`src/rtl/mem_port_arbiter_if.sv`:
```
// Signal bundle between the pipeline requesters, the memory arbiter and the
// unified memory/bus bridge. Signal names keep the arbiter's original port
// names so existing connection lists map one-to-one.
interface mem_port_arbiter_if #(
  parameter int unsigned ADDR_W = 32,
  parameter int unsigned DATA_W = 32
);
  localparam int unsigned BE_W = DATA_W / 8;

  // pipeline control
  logic              i_flush;

  // fetch (IF) read port
  logic              i_if_req;
  logic [ADDR_W-1:0] i_if_addr;
  logic              o_if_ack;
  logic [DATA_W-1:0] o_if_rdata;

  // memory-access (MA) load/store port
  logic              i_ma_req;
  logic              i_ma_we;
  logic [ADDR_W-1:0] i_ma_addr;
  logic [DATA_W-1:0] i_ma_wdata;
  logic [BE_W-1:0]   i_ma_be;
  logic              o_ma_ack;
  logic [DATA_W-1:0] o_ma_rdata;

  // shared bus towards the memory/bus bridge
  logic              o_bus_req;
  logic              o_bus_we;
  logic [ADDR_W-1:0] o_bus_addr;
  logic [DATA_W-1:0] o_bus_wdata;
  logic [BE_W-1:0]   o_bus_be;
  logic              i_bus_ack;
  logic [DATA_W-1:0] i_bus_rdata;

  // status
  logic              o_busy;

  // arbiter view
  modport slave (
    input  i_flush,
    input  i_if_req, i_if_addr,
    output o_if_ack, o_if_rdata,
    input  i_ma_req, i_ma_we, i_ma_addr, i_ma_wdata, i_ma_be,
    output o_ma_ack, o_ma_rdata,
    output o_bus_req, o_bus_we, o_bus_addr, o_bus_wdata, o_bus_be,
    input  i_bus_ack, i_bus_rdata,
    output o_busy
  );

  // environment view (pipeline requesters + bus bridge)
  modport master (
    output i_flush,
    output i_if_req, i_if_addr,
    input  o_if_ack, o_if_rdata,
    output i_ma_req, i_ma_we, i_ma_addr, i_ma_wdata, i_ma_be,
    input  o_ma_ack, o_ma_rdata,
    input  o_bus_req, o_bus_we, o_bus_addr, o_bus_wdata, o_bus_be,
    output i_bus_ack, i_bus_rdata,
    input  o_busy
  );
endinterface

```
`src/rtl/mem_port_arbiter.sv`:
```
// Shares one single-ported memory bus between instruction fetch (IF) and the
// memory-access stage (MA). One transaction at a time, MA has fixed priority,
// and a starvation counter forces an IF grant after STARVE_MAX consecutive MA
// grants taken while IF was waiting. A flush cancels only IF traffic: an IF
// transaction already on the bus completes but its ack is suppressed.
module mem_port_arbiter #(
  parameter int unsigned ADDR_W     = 32,
  parameter int unsigned DATA_W     = 32,
  parameter int unsigned STARVE_MAX = 4
) (
  input  logic                i_clk,
  input  logic                i_rst,
  mem_port_arbiter_if.slave   bus
);

  localparam int unsigned BE_W         = DATA_W / 8;
  localparam logic [3:0]  C_STARVE_MAX = 4'(STARVE_MAX);

  typedef enum logic [1:0] {
    S_IDLE    = 2'd0,
    S_MA_BUSY = 2'd1,
    S_IF_BUSY = 2'd2
  } state_t;

  state_t            r_state;
  state_t            w_state_nxt;

  logic [3:0]        r_starve_cnt;
  logic [3:0]        w_starve_nxt;
  logic              r_drop;
  logic              w_drop_nxt;

  logic              r_bus_we;
  logic              w_bus_we_nxt;
  logic [ADDR_W-1:0] r_bus_addr;
  logic [ADDR_W-1:0] w_bus_addr_nxt;
  logic [DATA_W-1:0] r_bus_wdata;
  logic [DATA_W-1:0] w_bus_wdata_nxt;
  logic [BE_W-1:0]   r_bus_be;
  logic [BE_W-1:0]   w_bus_be_nxt;

  logic              w_if_elig;
  logic              w_if_starved;
  logic              w_ma_win;
  logic              w_if_win;
  logic              w_busy;
  logic              w_done;

  // Arbitration decode: MA wins unless IF is eligible and has been starved.
  // The counter can pass STARVE_MAX while a flush masks IF, so the guard uses
  // >= to stay effective once the flush ends.
  always_comb begin
    w_if_elig    = bus.i_if_req && !bus.i_flush;
    w_if_starved = w_if_elig && (r_starve_cnt >= C_STARVE_MAX);
    w_ma_win     = bus.i_ma_req && !w_if_starved;
    w_if_win     = !w_ma_win && w_if_elig;
    w_busy       = (r_state != S_IDLE);
    w_done       = w_busy && bus.i_bus_ack;
  end

  // Next-state, bus field latching, starvation counter and flush-drop flag.
  always_comb begin
    w_state_nxt     = r_state;
    w_starve_nxt    = r_starve_cnt;
    w_drop_nxt      = r_drop;
    w_bus_we_nxt    = r_bus_we;
    w_bus_addr_nxt  = r_bus_addr;
    w_bus_wdata_nxt = r_bus_wdata;
    w_bus_be_nxt    = r_bus_be;

    unique case (r_state)
      S_IDLE: begin
        w_drop_nxt = 1'b0;
        if (w_ma_win) begin
          w_state_nxt     = S_MA_BUSY;
          w_bus_we_nxt    = bus.i_ma_we;
          w_bus_addr_nxt  = bus.i_ma_addr;
          w_bus_wdata_nxt = bus.i_ma_wdata;
          w_bus_be_nxt    = bus.i_ma_we ? bus.i_ma_be : '1;
          if (!bus.i_if_req) begin
            w_starve_nxt = '0;
          end else if (r_starve_cnt != 4'hF) begin
            w_starve_nxt = r_starve_cnt + 4'd1;
          end
        end else if (w_if_win) begin
          w_state_nxt     = S_IF_BUSY;
          w_bus_we_nxt    = 1'b0;
          w_bus_addr_nxt  = bus.i_if_addr;
          w_bus_wdata_nxt = '0;
          w_bus_be_nxt    = '1;
          w_starve_nxt    = '0;
        end
      end

      S_MA_BUSY: begin
        if (bus.i_bus_ack) begin
          w_state_nxt = S_IDLE;
        end
      end

      S_IF_BUSY: begin
        if (bus.i_bus_ack) begin
          w_state_nxt = S_IDLE;
          w_drop_nxt  = 1'b0;
        end else if (bus.i_flush) begin
          w_drop_nxt  = 1'b1;
        end
      end

      default: begin
        w_state_nxt = S_IDLE;
        w_drop_nxt  = 1'b0;
      end
    endcase
  end

  // State and datapath registers; reset aborts any transaction in flight.
  always_ff @(posedge i_clk or posedge i_rst) begin
    if (i_rst) begin
      r_state      <= S_IDLE;
      r_starve_cnt <= '0;
      r_drop       <= 1'b0;
      r_bus_we     <= 1'b0;
      r_bus_addr   <= '0;
      r_bus_wdata  <= '0;
      r_bus_be     <= '0;
    end else begin
      r_state      <= w_state_nxt;
      r_starve_cnt <= w_starve_nxt;
      r_drop       <= w_drop_nxt;
      r_bus_we     <= w_bus_we_nxt;
      r_bus_addr   <= w_bus_addr_nxt;
      r_bus_wdata  <= w_bus_wdata_nxt;
      r_bus_be     <= w_bus_be_nxt;
    end
  end

  // Output drive: acks and read data are combinational with the bus ack;
  // an IF ack is suppressed when a flush is pending or arrives with the ack.
  always_comb begin
    bus.o_bus_req   = w_busy;
    bus.o_busy      = w_busy;
    bus.o_bus_we    = r_bus_we;
    bus.o_bus_addr  = r_bus_addr;
    bus.o_bus_wdata = r_bus_wdata;
    bus.o_bus_be    = r_bus_be;
    bus.o_ma_ack    = w_done && (r_state == S_MA_BUSY);
    bus.o_if_ack    = w_done && (r_state == S_IF_BUSY) && !r_drop && !bus.i_flush;
    bus.o_ma_rdata  = bus.i_bus_rdata;
    bus.o_if_rdata  = bus.i_bus_rdata;
  end

  // Requesters must hold req until their ack; a flushed IF request is exempt.
  a_ma_req_held : assert property (@(posedge i_clk) disable iff (i_rst)
    (r_state == S_MA_BUSY) |-> bus.i_ma_req);

  a_if_req_held : assert property (@(posedge i_clk) disable iff (i_rst)
    ((r_state == S_IF_BUSY) && !r_drop && !bus.i_flush) |-> bus.i_if_req);

endmodule
```
`src/flat_wrapper.sv`:
```
// flat-port wrapper written by rule: the top's interface ports become plain ports
module mem_port_arbiter_flat 
#(
  parameter int unsigned ADDR_W     = 32,
  parameter int unsigned DATA_W     = 32,
  parameter int unsigned STARVE_MAX = 4
)
  (i_clk, i_rst, bus_i_flush, bus_i_if_req, bus_i_if_addr, bus_o_if_ack, bus_o_if_rdata, bus_i_ma_req, bus_i_ma_we, bus_i_ma_addr, bus_i_ma_wdata, bus_i_ma_be, bus_o_ma_ack, bus_o_ma_rdata, bus_o_bus_req, bus_o_bus_we, bus_o_bus_addr, bus_o_bus_wdata, bus_o_bus_be, bus_i_bus_ack, bus_i_bus_rdata, bus_o_busy);
  mem_port_arbiter_if #(.ADDR_W(ADDR_W), .DATA_W(DATA_W)) bus_i ();
  input  logic i_clk;
  input  logic i_rst;
  input wire logic [$bits(bus_i.i_flush)-1:0] bus_i_flush;
  input wire logic [$bits(bus_i.i_if_req)-1:0] bus_i_if_req;
  input wire logic [$bits(bus_i.i_if_addr)-1:0] bus_i_if_addr;
  output wire logic [$bits(bus_i.o_if_ack)-1:0] bus_o_if_ack;
  output wire logic [$bits(bus_i.o_if_rdata)-1:0] bus_o_if_rdata;
  input wire logic [$bits(bus_i.i_ma_req)-1:0] bus_i_ma_req;
  input wire logic [$bits(bus_i.i_ma_we)-1:0] bus_i_ma_we;
  input wire logic [$bits(bus_i.i_ma_addr)-1:0] bus_i_ma_addr;
  input wire logic [$bits(bus_i.i_ma_wdata)-1:0] bus_i_ma_wdata;
  input wire logic [$bits(bus_i.i_ma_be)-1:0] bus_i_ma_be;
  output wire logic [$bits(bus_i.o_ma_ack)-1:0] bus_o_ma_ack;
  output wire logic [$bits(bus_i.o_ma_rdata)-1:0] bus_o_ma_rdata;
  output wire logic [$bits(bus_i.o_bus_req)-1:0] bus_o_bus_req;
  output wire logic [$bits(bus_i.o_bus_we)-1:0] bus_o_bus_we;
  output wire logic [$bits(bus_i.o_bus_addr)-1:0] bus_o_bus_addr;
  output wire logic [$bits(bus_i.o_bus_wdata)-1:0] bus_o_bus_wdata;
  output wire logic [$bits(bus_i.o_bus_be)-1:0] bus_o_bus_be;
  input wire logic [$bits(bus_i.i_bus_ack)-1:0] bus_i_bus_ack;
  input wire logic [$bits(bus_i.i_bus_rdata)-1:0] bus_i_bus_rdata;
  output wire logic [$bits(bus_i.o_busy)-1:0] bus_o_busy;
  assign bus_i.i_flush = bus_i_flush;
  assign bus_i.i_if_req = bus_i_if_req;
  assign bus_i.i_if_addr = bus_i_if_addr;
  assign bus_o_if_ack = bus_i.o_if_ack;
  assign bus_o_if_rdata = bus_i.o_if_rdata;
  assign bus_i.i_ma_req = bus_i_ma_req;
  assign bus_i.i_ma_we = bus_i_ma_we;
  assign bus_i.i_ma_addr = bus_i_ma_addr;
  assign bus_i.i_ma_wdata = bus_i_ma_wdata;
  assign bus_i.i_ma_be = bus_i_ma_be;
  assign bus_o_ma_ack = bus_i.o_ma_ack;
  assign bus_o_ma_rdata = bus_i.o_ma_rdata;
  assign bus_o_bus_req = bus_i.o_bus_req;
  assign bus_o_bus_we = bus_i.o_bus_we;
  assign bus_o_bus_addr = bus_i.o_bus_addr;
  assign bus_o_bus_wdata = bus_i.o_bus_wdata;
  assign bus_o_bus_be = bus_i.o_bus_be;
  assign bus_i.i_bus_ack = bus_i_bus_ack;
  assign bus_i.i_bus_rdata = bus_i_bus_rdata;
  assign bus_o_busy = bus_i.o_busy;
  mem_port_arbiter #(.ADDR_W(ADDR_W), .DATA_W(DATA_W), .STARVE_MAX(STARVE_MAX)) u_core (.i_clk(i_clk), .i_rst(i_rst), .bus(bus_i));
endmodule
```
`config.mk`:
```
export PLATFORM = ihp-sg13g2
export DESIGN_NAME = mem_port_arbiter_flat
export DESIGN_NICKNAME = d
export VERILOG_FILES = /design/src/rtl/mem_port_arbiter_if.sv /design/src/rtl/mem_port_arbiter.sv /design/src/flat_wrapper.sv
export SDC_FILE = /design/constraint.sdc
export NUM_CORES = 1
export LEC_CHECK = 0
export BUFFER_PORTS_ARGS = -buffer_cell sg13g2_buf_2
export CAP_MARGIN = 25
export CORE_MARGIN = 24
export CORE_UTILIZATION = 40
export CTS_BUF_LIST = sg13g2_buf_8 sg13g2_buf_16
export CTS_CLUSTER_DIAMETER = 60
export DETAILED_ROUTE_END_ITERATION = 16
export GPL_TIMING_DRIVEN = 0
export PLACE_DENSITY = 0.78
export SETUP_SLACK_MARGIN = 0.15
export SLEW_MARGIN = 25
export SYNTH_ARGS = -nofsm -noshare
export SYNTH_HDL_FRONTEND = slang
export SYNTH_SLANG_ARGS = --single-unit
```
`constraint.sdc`:
```
create_clock -name i_clk -period 1.8 [get_ports i_clk]
set_input_delay 0.36 -clock i_clk [delete_from_list [all_inputs] [get_ports i_clk]]
set_output_delay 0.36 -clock i_clk [all_outputs]
set_load 0.05 [all_outputs]
```
# == Word-level counts from Yosys, hierarchy flattened ==
# Cells that the tools add are included.
# classes
mux,20
addsub,1
n_lt_le_gt_ge,1
eq_ne,7
bitwise,1
reduce_logical,21
# op_table
op,n
$mux 32,4
$mux 4,7
$logic_and 1x1->1,9
$mux 2,3
$ne 3x3->1 const B,2
$reduce_and 2->1,3
$add 4x1->4 const B,1
$ge 4x3->1 const B,1
$logic_not 1->1,4
$mux 1,4
$ne 4x4->1 const B,1
$pmux 2 s2,1
$reduce_bool 2->1,2
$ne 3x1->1 const B,1
$reduce_and 3->1,1
$eq 2x1->1 const B,1
$eq 2x2->1 const B,1
$logic_not 2->1,1
$ne 2x1->1 const B,1
$pmux 1 s2,1
$reduce_or 2->1,1
$not 1->1,1
# totals
output_inout_bits,137
input_bits,139
regBits,76
word_cells,58

# == Longest topological paths before layout ==
# Gate-level depths: netlist (run 1).
# depth
ltp_word,10
mapped_depth,8
depth_no_buf,4

# == Worst setup path before layout (run 1) ==
# No wires, ideal clock.
# synth_timing
kind,input -> register
from,input bus_i_flush
to,register u_core.r_bus_addr[0] (netlist: u_core.bus.o_bus_addr[0])
cell_stages,6
path_slack_ps,613
path_buffers,2
arrival_time_ps,1064
cell_sequence,nand2b_2 -> o21ai_1 -> buf_8 -> buf_16 -> mux2_1 -> mux2_1
# synth_between
elab_chain_len,9
elab_cells_between_ends,10
classes_between,1 x mux; 9 x reduce/logical
# synth_rtl
element,line,source
"start, declared",flat_wrapper.sv:12,input wire logic [$bits(bus_i.i_flush)-1:0] bus_i_flush;
$logic_not 1->1 *,mem_port_arbiter.sv:53,w_if_elig = bus.i_if_req && !bus.i_flush;
$logic_and 1x1->1 *,mem_port_arbiter.sv:53,
$logic_and 1x1->1,mem_port_arbiter.sv:54,w_if_starved = w_if_elig && (r_starve_cnt >= C_STARVE_MAX);
$logic_not 1->1,mem_port_arbiter.sv:55,w_ma_win = bus.i_ma_req && !w_if_starved;
$logic_and 1x1->1,mem_port_arbiter.sv:55,
$logic_not 1->1,mem_port_arbiter.sv:56,w_if_win = !w_ma_win && w_if_elig;
$logic_and 1x1->1,mem_port_arbiter.sv:56,
$reduce_bool 2->1 (no line),-,
$reduce_and 2->1 (no line),-,
"end signal, assigned",mem_port_arbiter.sv:132,r_bus_addr <= w_bus_addr_nxt;
"end, declared",mem_port_arbiter.sv:35,logic [ADDR_W-1:0] r_bus_addr;
# Mark *: on every way between the ends. The rest lies on a longest branch, timed or not.
# A chain may end at the register's enable or synchronous reset.

# == Final worst setup path (run 1) ==
# layout_timing
from,input bus_i_flush
to,register u_core.r_bus_addr[12] (netlist: u_core.bus.o_bus_addr[12])
# Same word-level chain as after synthesis.

==> flow_metrics.py, run 1 <==
metrics = {
    "worst_hold_path": {
        "min_from": "bus_i_ma_be[2]",
        "hold_class": "input pin to register",
    },
    "die": {
        "dieHeight_um": 180,
        "die-area_um2": 32300,
        "rows": 34,
        "nWellTaps": 0,
        "num_io_pins": 276,
        "core_um2": 16900,
        "start_util": 0.411,
        "die_w_um": 180,
    },
    "critical_path": {
        "start_kind": "input pin",
        "crit_start": "bus_i_flush",
        "cp_data_arrival_time_ns": 1.68,
        "crit_chain": "buf_2, nand2b_2, o21ai_1, buf_8, buf_2, buf_16, buf_1, mux2_1, mux2_1",
        "critPathMaxStageDelay_ns": 0.22,
        "worstPathRequired_ns": 1.97,
        "end_kind": "register",
        "path_class": "input pin to register",
        "crit_fanout": 8,
        "crit_slowest_cell": "mux2_1",
        "r2r_start": "u_core.r_starve_cnt[3]",
    },
    "route": {
        "dr.first_iter.drc_count": 110,
        "drt_pre_antenna_iters": 4,
        "via_per_inst": 5.02,
        "drt-total-wl_mm": 20.7,
        "num_vias": 3364,
        "wire_per_inst_um": 30.9,
        "route.detailed.drc": 0,
        "detail-route-antenna-nets": 0,
    },
    "sta": {
        "period_needed_ns": 1.51,
        "finalCritPeriodShare": 0.838,
        "slew_violations": 0,
        "final_hold_viol_count": 0,
        "finalSetupViolCount": 0,
        "tightest_slew_ns": 0.246,
        "fin_worst_skew_ns": 0.00367,
        "max_freq_mhz": 663,
        "drv_fanout": 1,
        "rsz0062_at_grt": "no",
        "slew_headroom": 0.902,
    },
    "pwr": {
        "combPwrFrac": 0.352,
        "fin_total_pwr_mw": 8.30,
        "pwr-share-seq": 0.421,
        "clock_power_share": 0.227,
        "powerDensity_nw_per_um2": 820,
        "vdd_drop_max_uv": 13200,
        "netSwitchingPower_mw": 2.74,
        "p_int_mw": 5.56,
        "p_leak_nw": 522,
        "swShare": 0.330,
    },
    "yosys": {
        "synth_fp_nets": 518,
        "yosysTopAreaCellShare": 0.536,
        "synthFlopType": "dfrbpq_1",
        "synth_most_common_cell": "dfrbpq_1",
        "syn_inst": 379,
        "synthTopCellsByCount": "dfrbpq_1 (76), buf_1 (67), mux2_1 (60)",
        "yosysSeqAreaShare": 0.536,
        "synth.largest_area_cell": "dfrbpq_1",
        "yosysWarnings": 1,
        "syn-cell-area_um2": 6940,
        "synthTopCellsByArea": "dfrbpq_1 (54%), mux2_1 (16%), buf_1 (7.0%)",
        "postSynthAreaPerCell_um2": 18.3,
        "synth_cell_type_count": 25,
        "yosys_register_bits": 76,
    },
    "placement": {
        "dpl.cell_count": 649,
        "place_hpwl_mm": 17.8,
        "numPortBuffers": 243,
        "gp_congestion": 0.621,
        "placed_area_um2": 9350,
    },
    "clock_network": {
        "clock_path_buffers": 2,
        "root_buffer": "buf_8",
        "insertion_delay_ns": 0.29,
        "ctsHoldBuffers": 0,
        "cts_sinks": 76,
        "htree_levels": 4,
        "postCtsSetupBuffers": 0,
        "cts_tree": "done",
        "clkTransAtPathRegs_ns": 0.03,
        "cts_buffers": 17,
    },
    "grt": {
        "grt_first_pass_wirelength_mm": 29.2,
        "grt_max_degree": 17,
        "track_usage": 0.0853,
        "gr-total-overflow": 0,
        "grt_pass1_vias": 3769,
        "antenna_found_initial": 0,
    },
    "cells_and_area": {
        "drive_gt1_frac": 0.431,
        "final_util": 0.599,
        "design_area_um2": 10100,
        "instances_no_fill": 670,
        "synthToLayoutAreaGrowth_pct": 45.8,
        "n_antenna_cell": 0,
        "num-nets-final": 807,
    },
    "outcome": {
        "status": "finished, violations left",
        "failed_checks": "max-fanout violations",
    },
    "run": {
        "drv_cap": 0,
    },
}
==> through the flow <==
step	TNS, ns	hold WS, ns	setup slack (ns)
2_1_floorplan	0	0.255	0.571
3_3_place_gp	0	0.261	0.242
3_5_place_dp	-7.04	0.275	-0.213
4_1_cts	0	0.206	0.215
5_1_grt	0	0.221	0.173
6_report	0	0.230	0.292
==> power groups by stage <==
stage | clock network [mW] | logic, mW | registers [mW]
after floorplan | 0 | 0.876 | 4.60
after global placement | 0 | 2.87 | 3.49
after detailed placement | 0 | 2.96 | 3.51
after CTS | 1.91 | 2.95 | 3.51
after global routing | 1.98 | 3.08 | 3.56
final | 1.88 | 2.92 | 3.49
==> path summary, 6_finish.rpt <==
kind / endpoint / cells after the start / slack (ns)
setup / recovery: u_core.bus.o_bus_addr[12] / 9 / 0.29
hold / removal: u_core.bus.o_bus_be[2] / 3 / 0.23
setup reg to reg: u_core.bus.o_bus_addr[12] / 8 / 0.29
hold reg to reg: u_core.bus.o_bus_wdata[21] / 2 / 0.28
max in group asynchronous: u_core.bus.o_bus_be[3] / 6 / 0.68
min in group asynchronous: u_core.r_starve_cnt[3] / 3 / 0.40
==> worst max-delay path: cells and delay by family <==
kind	cells	cell delay, ns
multiplexers	2	0.33
AO/OA/AOI/OAI	1	0.14
AND/OR/NAND/NOR	1	0.12
buffers and inverters	5	0.72
==> layout by cell type (no fill, tap or decap) <==
cell,Yosys,final
a21o_1,2,2
a21oi_1,3,3
a21oi_2,1,1
a22oi_1,6,6
and2_1,1,1
buf_1,67,91
buf_16,3,19
buf_2,4,250
buf_4,3,3
buf_8,6,7
dfrbpq_1,76,76
inv_1,49,52
inv_2,0,1
mux2_1,60,60
mux2_2,5,5
nand2_1,38,38
nand2b_1,1,1
nand2b_2,1,1
nand3_1,4,4
nor2_1,5,5
nor2b_1,1,1
nor3_1,1,1
nor3_2,1,1
o21ai_1,37,37
or2_1,3,3
or2_2,1,1
==> area by class of cell <==
cell class / count / area [um2]
buffer: 83 / 844
clock inverter: 4 / 21.8
timing repair buffer: 270 / 2410
fill: 823 / 6780
sequential: 76 / 3720
inverter: 49 / 269
clock buffer: 17 / 749
multi-input combinational: 171 / 2110
==> logic make-up after synthesis <==
kind of cell,count (synthesis),share of synthesized area
multiplexers,65,0.171
AO/OA/AOI/OAI,49,0.0674
buffers and inverters,132,0.160
flip-flops,76,0.536
AND/OR/NAND/NOR,57,0.0653
==> registers in the layout, indices dropped and copies added (netlist names) <==
signal and flops:
u_core.r_drop 1, u_core.r_starve_cnt 4, u_core.bus.o_bus_we 1, u_core.r_state 2, u_core.bus.o_bus_wdata 32, u_core.bus.o_bus_addr 32
u_core.bus.o_bus_be 4
==> routing by layer <==
metal	part of all wire	track usage	wire length [um]	up-vias
Metal1	-	-	-	1799
Metal2	0.46	0.183	9560	1539
Metal3	0.53	0.160	11000	26
Metal4	0.0081	0	167	0
Metal5	0	0	0	-
==> timing repair <==
item	CTS	global route
endpoints found under the hold margin	0	0
gates resized for setup	1	2
endpoints found under the setup margin	23	6
pin swaps	0	0
Power figures use the tool's default switching activity.
==> run 2, diff against run 1 <==
--- a/config.mk
+++ b/config.mk
@@ -8,12 +8,12 @@
 export BUFFER_PORTS_ARGS = -buffer_cell sg13g2_buf_2
 export CAP_MARGIN = 25
 export CORE_MARGIN = 24
-export CORE_UTILIZATION = 40
+export CORE_UTILIZATION = 45
 export CTS_BUF_LIST = sg13g2_buf_8 sg13g2_buf_16
 export CTS_CLUSTER_DIAMETER = 60
 export DETAILED_ROUTE_END_ITERATION = 16
 export GPL_TIMING_DRIVEN = 0
-export PLACE_DENSITY = 0.78
+export PLACE_DENSITY = 0.83
 export SETUP_SLACK_MARGIN = 0.15
 export SLEW_MARGIN = 25
 export SYNTH_ARGS = -nofsm -noshare
==> constraint.sdc (replaced) <==
create_clock -name i_clk -period 1.5 [get_ports i_clk]
set_input_delay 0.3 -clock i_clk [delete_from_list [all_inputs] [get_ports i_clk]]
set_output_delay 0.3 -clock i_clk [all_outputs]
set_load 0.05 [all_outputs]
==> flow_metrics.py, run 2 (synthesis results as in run 1) <==
metrics = {
    "die": {
        "die_w_um": 172,
        "die-area_um2": 29700,
        "nWellTaps": 0,
        "rows": 32,
        "num_io_pins": 276,
        "core_um2": 15000,
        "start_util": 0.464,
        "dieHeight_um": 172,
    },
    "pwr": {
        "vdd_drop_max_uv": 29400,
        "p_leak_nw": 397,
        "powerDensity_nw_per_um2": 978,
    },
    "sta": {
        "slew_headroom": 0.907,
        "max_freq_mhz": 772,
        "rsz0062_at_grt": "no",
        "drv_fanout": 1,
        "fin_worst_skew_ns": 0.00731,
        "finalCritPeriodShare": 0.864,
        "final_hold_viol_count": 0,
        "finalSetupViolCount": 0,
        "slew_violations": 0,
        "tightest_slew_ns": 0.234,
        "fin_hold_ws_ns": 0.172,
        "period_needed_ns": 1.30,
    },
    "route": {
        "wl_metal3_mm": 9.61,
        "wl_metal4_um": 228,
        "detail-route-antenna-nets": 0,
        "drt_pre_antenna_iters": 4,
        "drt-total-wl_mm": 20.2,
        "metal2_length_mm": 10.4,
        "via_per_inst": 4.93,
        "num_vias": 3310,
        "dr.first_iter.drc_count": 131,
        "wire_per_inst_um": 30.1,
        "route.detailed.drc": 0,
    },
    "grt": {
        "antenna_found_initial": 0,
        "grt_pass1_vias": 3651,
        "grt_first_pass_wirelength_mm": 28.4,
        "grt_max_degree": 17,
        "gr-total-overflow": 0,
        "track_usage": 0.0896,
    },
    "critical_path": {
        "crit_slowest_cell": "dfrbpq_1",
        "cp_data_arrival_time_ns": 1.46,
        "start_kind": "register",
        "end_kind": "register",
        "crit_fanout": 8,
        "critPathMaxStageDelay_ns": 0.22,
        "path_class": "register to register",
        "crit_chain": "nor2_1, o21ai_1, buf_8, buf_8, buf_16, buf_2, mux2_1, mux2_1",
        "worstPathRequired_ns": 1.67,
    },
    "placement": {
        "numPortBuffers": 243,
        "dpl.cell_count": 650,
        "gp_congestion": 0.648,
        "place_hpwl_mm": 17.4,
    },
    "cells_and_area": {
        "final_common_cell": "buf_2",
        "multi_input_area_um2": 2110,
        "n_antenna_cell": 0,
        "final_cell_mix": "buf_2 (254), buf_1 (82), dfrbpq_1 (75)",
        "fill_cells": 696,
        "drive_gt1_frac": 0.448,
        "synthToLayoutAreaGrowth_pct": 47.0,
        "seq_area_um2": 3720,
        "num-nets-final": 809,
        "instances_no_fill": 672,
    },
    "clock_network": {
        "cts_tree": "done",
        "cts_sinks": 76,
        "cts_buffers": 17,
        "clock_path_buffers": 2,
        "root_buffer": "buf_8",
        "insertion_delay_ns": 0.29,
        "htree_levels": 4,
        "clkTransAtPathRegs_ns": 0.03,
    },
    "worst_hold_path": {
        "hold_class": "input pin to register",
    },
    "outcome": {
        "status": "finished, violations left",
        "failed_checks": "max-fanout violations",
    },
    "run": {
        "drv_cap": 0,
    },
}
## run 2: changes by cell type in the layout (fill, tap and decap cells not counted)
cell / previous run / this run
buf_4: 3 / 9
dfrbpq_2: 0 / 1
buf_8: 7 / 8
dfrbpq_1: 76 / 75
buf_2: 250 / 254
buf_1: 91 / 82
## run 2: metrics by stage
stage / worst slack [ns] / setup TNS (ns) / util / total power [mW] / cell area [um2]
2_1_floorplan: 0.331 / 0 / - / 6.57 / 6950
3_3_place_gp: 0.0296 / 0 / 0.611 / 7.63 / 9150
3_5_place_dp: -0.451 / -20.97 / 0.624 / 7.75 / 9350
4_1_cts: 0.161 / 0 / 0.679 / 10.1 / 10200
5_1_grt: 0.145 / 0 / 0.681 / 10.4 / 10200
6_report: 0.205 / 0 / 0.681 / 9.98 / 10200
## run 2: per-layer routing
layer   part of all wire  global-route usage
Metal3              0.48               0.152
Metal5                 0                   0
Metal2              0.51               0.213
Metal4             0.011                   0
## run 2: cell type report
type,count,area share
repair buffers,272,0.244
inverters,49,0.0263
plain buffers,83,0.0828
clock buffers,17,0.0734
multi-input cells,171,0.207
flip-flops and latches,76,0.365
clock inverters,4,0.00213
## run 2: what timing repair did
item                       CTS  global route
pin swaps                    0             0
hold buffers                 0             0
setup buffers                1             0
cloned                       0             0
setup endpoints to repair   66            43
gates resized for setup     13            10
## run 2: where the power goes
part / internal [mW] / switching, mW
Combinational: 1.20 / 2.34
Sequential: 3.91 / 0.281
Clock: 1.60 / 0.651
Total: 6.71 / 3.27
## run 2: path summary, 6_finish.rpt
kind | start | endpoint | slack (ns) | depth (start not counted)
max reg2reg | u_core.r_starve_cnt[3] | u_core.bus.o_bus_addr[2] | 0.20 | 8
max in group asynchronous | i_rst | u_core.bus.o_bus_wdata[27] | 0.58 | 5
min reg2reg | u_core.bus.o_bus_wdata[7] | u_core.bus.o_bus_wdata[7] | 0.29 | 2
max | u_core.r_starve_cnt[3] | u_core.bus.o_bus_addr[2] | 0.20 | 8
min in group asynchronous | i_rst | u_core.bus.o_bus_wdata[8] | 0.48 | 4
min | bus_i_ma_be[2] | u_core.bus.o_bus_be[2] | 0.17 | 3
## run 2: worst max-delay path, delay by kind of cell, from the launching register on
family                 cells  cell delay, ns
buffers and inverters      4            0.43
multiplexers               2            0.32
flip-flops                 1            0.22
AO/OA/AOI/OAI              1            0.14
AND/OR/NAND/NOR            1            0.06
